File: src/rtl/tdm_demux.sv
// tdm_demux: receive end of a 2:1 bit-interleaved TDM link, splits frames into channel A/B words
module tdm_demux #(
    parameter int W = 8
) (
    input  logic         clk,
    input  logic         rst_n,
    input  logic         din,
    input  logic         in_valid,
    input  logic         sync,
    output logic [W-1:0] a_out,
    output logic [W-1:0] b_out,
    output logic         out_valid,
    output logic         err
);
    localparam int IW = $clog2(2 * W);
    localparam logic [IW-1:0] LAST = IW'(2 * W - 1);

    typedef enum logic {HUNT, RECV} state_t;

    state_t        state_q;
    logic [IW-1:0] idx_q;
    logic [W-1:0]  sa_q, sb_q, sa_d, sb_d, a_q, b_q;
    logic          ov_q, err_q;

    // Even frame index feeds channel A, odd feeds channel B, MSB first
    always_comb begin
        sa_d = idx_q[0] ? sa_q : {sa_q[W-2:0], din};
        sb_d = idx_q[0] ? {sb_q[W-2:0], din} : sb_q;
    end

    // Frame FSM: sync always restarts a frame; a sync inside a frame is an error
    always_ff @(posedge clk or negedge rst_n) begin
        if (!rst_n) begin
            state_q <= HUNT;
            idx_q   <= '0;
            sa_q    <= '0;
            sb_q    <= '0;
            a_q     <= '0;
            b_q     <= '0;
            ov_q    <= 1'b0;
            err_q   <= 1'b0;
        end else begin
            ov_q  <= 1'b0;
            err_q <= 1'b0;
            if (in_valid) begin
                if (sync) begin
                    state_q <= RECV;
                    idx_q   <= IW'(1);
                    sa_q    <= {{(W-1){1'b0}}, din};
                    sb_q    <= '0;
                    err_q   <= (state_q == RECV);
                end else if (state_q == RECV) begin
                    if (idx_q == LAST) begin
                        a_q     <= sa_d;
                        b_q     <= sb_d;
                        ov_q    <= 1'b1;
                        state_q <= HUNT;
                        idx_q   <= '0;
                        sa_q    <= '0;
                        sb_q    <= '0;
                    end else begin
                        sa_q  <= sa_d;
                        sb_q  <= sb_d;
                        idx_q <= idx_q + IW'(1);
                    end
                end
            end
        end
    end

    assign a_out     = a_q;
    assign b_out     = b_q;
    assign out_valid = ov_q;
    assign err       = err_q;
endmodule

File: config.mk
export PLATFORM = ihp-sg13g2
export DESIGN_NAME = tdm_demux
export DESIGN_NICKNAME = d
export VERILOG_FILES = /design/src/rtl/tdm_demux.sv
export SDC_FILE = /design/constraint.sdc
export NUM_CORES = 1
export LEC_CHECK = 0
export BUFFER_PORTS_ARGS = -buffer_cell sg13g2_buf_1
export CAP_MARGIN = 20
export CORE_UTILIZATION = 55
export DETAILED_ROUTE_END_ITERATION = 6
export HOLD_SLACK_MARGIN = 0.03
export PLACE_DENSITY = 0.88
export SLEW_MARGIN = 25
export SYNTH_ARGS = -nofsm -noshare
export SYNTH_HDL_FRONTEND = slang
export SYNTH_SLANG_ARGS = --single-unit
File: constraint.sdc
create_clock -name clk -period 1.6 [get_ports clk]
set_input_delay 0.32 -clock clk [delete_from_list [all_inputs] [get_ports clk]]
set_output_delay 0.32 -clock clk [all_outputs]
set_load 0.01 [all_outputs]
==> metrics.csv, run 1 <==
metric,value,unit
status,finished clean,
Wirelength per Cell,22.4,um
min Tclk post-route,1290,ps
Critical Path Source Type,register,
GR Overflow Total,0,
TritonCTS clock tree,done,
Layout Utilization,0.638,
Port Buffers,22,
Resized cells post-CTS,0,
sequential cell area fraction in the yosys report,0.550,
kind of critical path,register to register,
Hold Path Class,input pin to asynchronous set/reset pin,
dpl hpwl,4130,um
Rel. slew slack,0.848,
TritonCTS buffer count,9,
DRC errors left,0,
Non-Filler Instances,240,
final worst slack,311,ps
number of post-CTS setup repair buffers,0,
synth warn,1,
share of layout cells above drive strength 1,0.0833,
first-pass GRT wire length,9060,um
Placed Cells,230,
Initial Util,0.580,
# clock sinks,39,
DP Worst Slack,232,ps
full die area,13100,um^2
antenna cells,0,
maxcap violations,0,
Worst VDD drop,0.00292,V
FMAX,776,MHz
pwr/cell area,552,nW/um^2
setup TNS,0,ps
Clock Latency Late Sink,220,ps
final RePlAce weighted congestion,0.472,
# rows,20,
Worst EP arrival,1390,ps
area delta synth->final,10.0,%
via-per-instance ratio,6.20,
Clock Skew,7.03,ps
final setup vio count,0,
Clock Pin Slew Worst Setup and Hold Paths,40,ps
Bufs on Longest Clock Path,2,
all-layer global routing usage,0.0628,
Final Power,2.11,mW
max-fanout violation count,0,
distinct cell type count after synthesis,22,
Root Driver,buf_4,
unrepaired setup endpoints after global routing,no,
via count,1489,
Yosys reg bits,39,
H-tree lvl count,3,
IO Pins,23,
final net count,246,
die height,114,um
Worst Path Required,1700,ps
TritonRoute pass-1 iters,4,
Synth Instances,196,
worst r2r path cells,4,
initial antenna violation count,0,
"Hold Violations, Final",0,
final slew viol count,0,
P_leak,152,nW
DRT antenna net count,0,
Die X,114,um
Core ar.,5990,um^2
Total Wirelength,5370,um
largest net degree at the start of global routing,9,
CP endpoint kind,register,
TAP cells,0,
Post-Syn Area,3470,um^2
CP max FO,8,
DR iter-0 viols,126,
syn nets,201,
Tightest Pin Transition,380,ps
syn avg cell area,17.7,um^2
# hold bufs at CTS,0,
Tcrit/Tclk final,0.805,
number of global-route vias before repair,1512,
==> kinds of logic (layout without fill, tap and decap cells) <==
group / count (synthesis) / count (layout) / share of synthesized area
AO/OA/AOI/OAI: 37 / 37 / 0.0977
buffers and inverters: 34 / 78 / 0.0716
flip-flops: 39 / 39 / 0.550
multiplexers: 17 / 17 / 0.0925
AND/OR/NAND/NOR: 69 / 69 / 0.188
==> layout make-up <==
| cell class | instances | area (um^2) |
|---|---|---|
| inverter | 20 | 109 |
| timing repair buffer | 48 | 352 |
| clock buffer | 9 | 131 |
| fill | 313 | 2170 |
| sequential | 39 | 1910 |
| clock inverter | 1 | 5.44 |
| multi-input combinational | 123 | 1310 |
==> routing by layer <==
metal | track usage | routed length (um) | part of all wire | vias up
Metal1 | - | - | - | 797
Metal5 | 0 | 0 | 0 | -
Metal3 | 0.0915 | 2310 | 0.43 | 29
Metal2 | 0.169 | 2940 | 0.55 | 663
Metal4 | 0 | 123 | 0.023 | 0
==> synthesized netlist by cell type (all sizes together) <==
library cell	count	area (um^2)
a21oi	3	27.2
nor2b	2	21.8
nand4	9	98.0
nor3	1	16.3
o21ai	32	290
nor2	1	7.26
inv	20	109
or3	1	12.7
a22oi	2	21.7
nor4	1	10.9
nand3	17	154
buf	14	140
nand2b	2	18.1
and2	1	9.07
or4	8	116
dfrbpq	39	1910
nand2	26	189
mux2	17	321
==> where the power goes <==
group          internal, mW  switching (mW)  total [mW]
clock                 0.208           0.212       0.420
sequential             1.43          0.0450        1.47
combinational        0.0815           0.136       0.218
total                  1.72           0.393        2.11
==> sequential cells by signal (all words and copies together) (netlist names) <==
register / count
out_valid: 1
err: 1
sa_q: 8
state_q: 1
a_out: 8
sb_q: 8
idx_q: 4
b_out: 8
==> worst max-delay path, cell delays in order (launching register included) <==
cell and delay (ps):
dfrbpq_1 240, nand4_1 210, nor3_2 320, buf_2 210
mux2_1 180
==> cell usage in the layout (no fill, tap or decap) <==
cell type,count
mux2_2,7
nor2b_1,1
nand4_1,9
a21oi_1,3
buf_1,46
buf_4,9
buf_2,2
mux2_1,10
or4_1,8
and2_1,1
nor3_2,1
o21ai_1,32
dfrbpq_1,39
nand3_1,17
inv_1,21
a22oi_1,2
nor4_1,1
nand2_1,26
nor2_1,1
or3_1,1
nor2b_2,1
nand2b_1,2
==> worst paths after layout <==
check                         start  endpoint  slack [ps]
max in group asynchronous     rst_n  a_out[1]         800
min in group clk            sb_q[7]   sb_q[7]         300
max                        idx_q[1]  b_out[7]         310
max reg2reg                idx_q[1]  b_out[7]         310
min reg2reg                 sb_q[7]   sb_q[7]         300
min                           rst_n   sa_q[6]         290
==> per-stage QoR <==
step | instance area (um^2) | hold slack [ps]
6_report | 3820 | 289
5_1_grt | 3820 | 281
4_1_cts | 3820 | 284
3_5_place_dp | 3690 | 300
3_3_place_gp | 3690 | 286
2_1_floorplan | 3470 | 280
(Power assumes the default switching activity.)
==> inputs of run 2 (changes only) <==
--- a/config.mk
+++ b/config.mk
@@ -7,10 +7,10 @@
 export LEC_CHECK = 0
 export BUFFER_PORTS_ARGS = -buffer_cell sg13g2_buf_1
 export CAP_MARGIN = 20
-export CORE_UTILIZATION = 55
+export CORE_UTILIZATION = 52
 export DETAILED_ROUTE_END_ITERATION = 6
 export HOLD_SLACK_MARGIN = 0.03
-export PLACE_DENSITY = 0.88
+export PLACE_DENSITY = 0.87
 export SLEW_MARGIN = 25
 export SYNTH_ARGS = -nofsm -noshare
 export SYNTH_HDL_FRONTEND = slang
==> constraint.sdc (replaced) <==
create_clock -name clk -period 1.16 [get_ports clk]
set_input_delay 0.232 -clock clk [delete_from_list [all_inputs] [get_ports clk]]
set_output_delay 0.232 -clock clk [all_outputs]
set_load 0.01 [all_outputs]
==> run 2 against run 1 <==
Against the previous run:
- register-to-register slack lost 220 ps
- utilization shrank 2.2 points
- clock skew shrank 2.0 ps
- sequential power grew 37%
- die area grew 4.0%
- routed wire length grew 1.1%
- global-route usage shrank 0.32 points
- combinational power grew 59%
- final cell count grew 4.2%
- sequential cell count is the same
- total power grew 39%
- via count grew 1.5%
- critical endpoint is now a_out[7]
- largest power group unchanged
==> metrics.csv, run 2 (synthesized netlist as in run 1, its figures left out) <==
metric,value,unit
FMAX,934,MHz
DP Worst Slack,79.4,ps
final net count,256,
Core ar.,6440,um^2
CP max stage cell,dfrbpq_1,
Worst EP arrival,1180,ps
CP endpoint kind,register,
via count,1511,
via-per-instance ratio,6.04,
Port Buffers,22,
largest net degree at the start of global routing,9,
Die X,117,um
TAP cells,0,
final setup vio count,0,
Total Wirelength,5430,um
DR iter-0 viols,88,
Rel. slew slack,0.875,
Hold Path Class,input pin to register,
Worst Hold Margin,206,ps
# rows,21,
filler instances,333,
"Hold Violations, Final",0,
H-tree lvl count,3,
CP max FO,8,
P_leak,177,nW
GR Overflow Total,0,
"commonest non-fill, non-tap cell in the layout",buf_1,
final worst slack,89.9,ps
final RePlAce weighted congestion,0.472,
DRC errors left,0,
unrepaired setup endpoints after global routing,no,
Wirelength per Cell,21.7,um
all-layer global routing usage,0.0596,
full die area,13600,um^2
status,finished clean,
TritonCTS buffer count,9,
Critical Path Source Type,register,
Metal3 WL post-DR,2280,um
# clock sinks,39,
area delta synth->final,14.3,%
setup TNS,0,ps
min Tclk post-route,1070,ps
Layout Utilization,0.616,
antenna cells,0,
max-fanout violation count,0,
Metal4 routed WL,102,um
Area after DPL,3810,um^2
"Design Area, Final",3970,um^2
DRT antenna net count,0,
maxcap violations,0,
number of global-route vias before repair,1543,
Clock Pin Slew Worst Setup and Hold Paths,40,ps
Tcrit/Tclk final,0.922,
initial antenna violation count,0,
Clock Latency Late Sink,220,ps
Crit path top cell by count,buf_1,
share of layout cells above drive strength 1,0.100,
most frequent cells in the layout,"buf_1 (51), dfrbpq_1 (39), o21ai_1 (32)",
Placed Cells,237,
Worst Path Required,1270,ps
Initial Util,0.539,
multi-input combinational cell area,1310,um^2
Root Driver,buf_4,
Bufs on Longest Clock Path,2,
FF+latch area,1910,um^2
TritonCTS clock tree,done,
first-pass GRT wire length,9300,um
Non-Filler Instances,250,
Metal2 Wirelength,3050,um
kind of critical path,register to register,
Tightest Pin Transition,313,ps
die height,117,um
Clock Skew,5.06,ps
worst path cell trace,buf_1 > buf_1 > buf_2 > nand2_1 > o21ai_1 > mux2_1,
Max stage delay on crit path,210,ps
dpl hpwl,4290,um
final slew viol count,0,
pwr/cell area,740,nW/um^2
IO Pins,23,
TritonRoute pass-1 iters,4,
Worst VDD drop,0.00767,V
Final Power,2.94,mW
==> run 2: changes by cell type in the layout (fill, tap and decap cells not counted) <==
cell / before / now
buf_16: 0 / 1
buf_2: 2 / 4
buf_8: 0 / 2
buf_1: 46 / 51
==> run 2: worst max-delay path, delay by kind of cell, from the launching register on <==
family,cells,cell delay (ps)
AO/OA/AOI/OAI,1,50
flip-flops,1,210
buffers and inverters,3,520
AND/OR/NAND/NOR,1,60
multiplexers,1,110
==> run 2: final cells by class <==
type,count,area share
clock buffer,9,0.0329
clock inverter,1,0.00137
inverter,20,0.0274
multi-input combinational,123,0.331
sequential,39,0.481
timing repair buffer,58,0.126
==> run 2: where the power goes <==
part           switching [mW]  internal [mW]
combinational           0.211          0.135
sequential             0.0519           1.97
clock                   0.286          0.286
total                   0.549           2.39
==> run 2: repair_timing <==
action                                  in CTS  in global routing
setup buffers                                0                  3
resized for setup                            0                  1
hold buffers                                 0                  0
endpoints found under the setup margin       0                  5
==> run 2: per-layer routing <==
metal,global-route usage,vias to the layer above,part of all wire
Metal5,0,-,0
Metal4,0,0,0.019
Metal3,0.0839,34,0.42
Metal2,0.166,659,0.56
Metal1,-,818,-
==> run 2: final timing paths <==
check                          from  endpoint  slack, ps  cells after the start
setup / recovery           idx_q[0]  a_out[7]         90                      6
hold / removal             in_valid       err        210                      3
setup reg to reg           idx_q[0]  a_out[7]         90                      6
hold reg to reg             sb_q[5]   sb_q[6]        300                      2
max in group asynchronous     rst_n  a_out[1]        550                      3
min in group asynchronous     rst_n  a_out[5]        400                      2
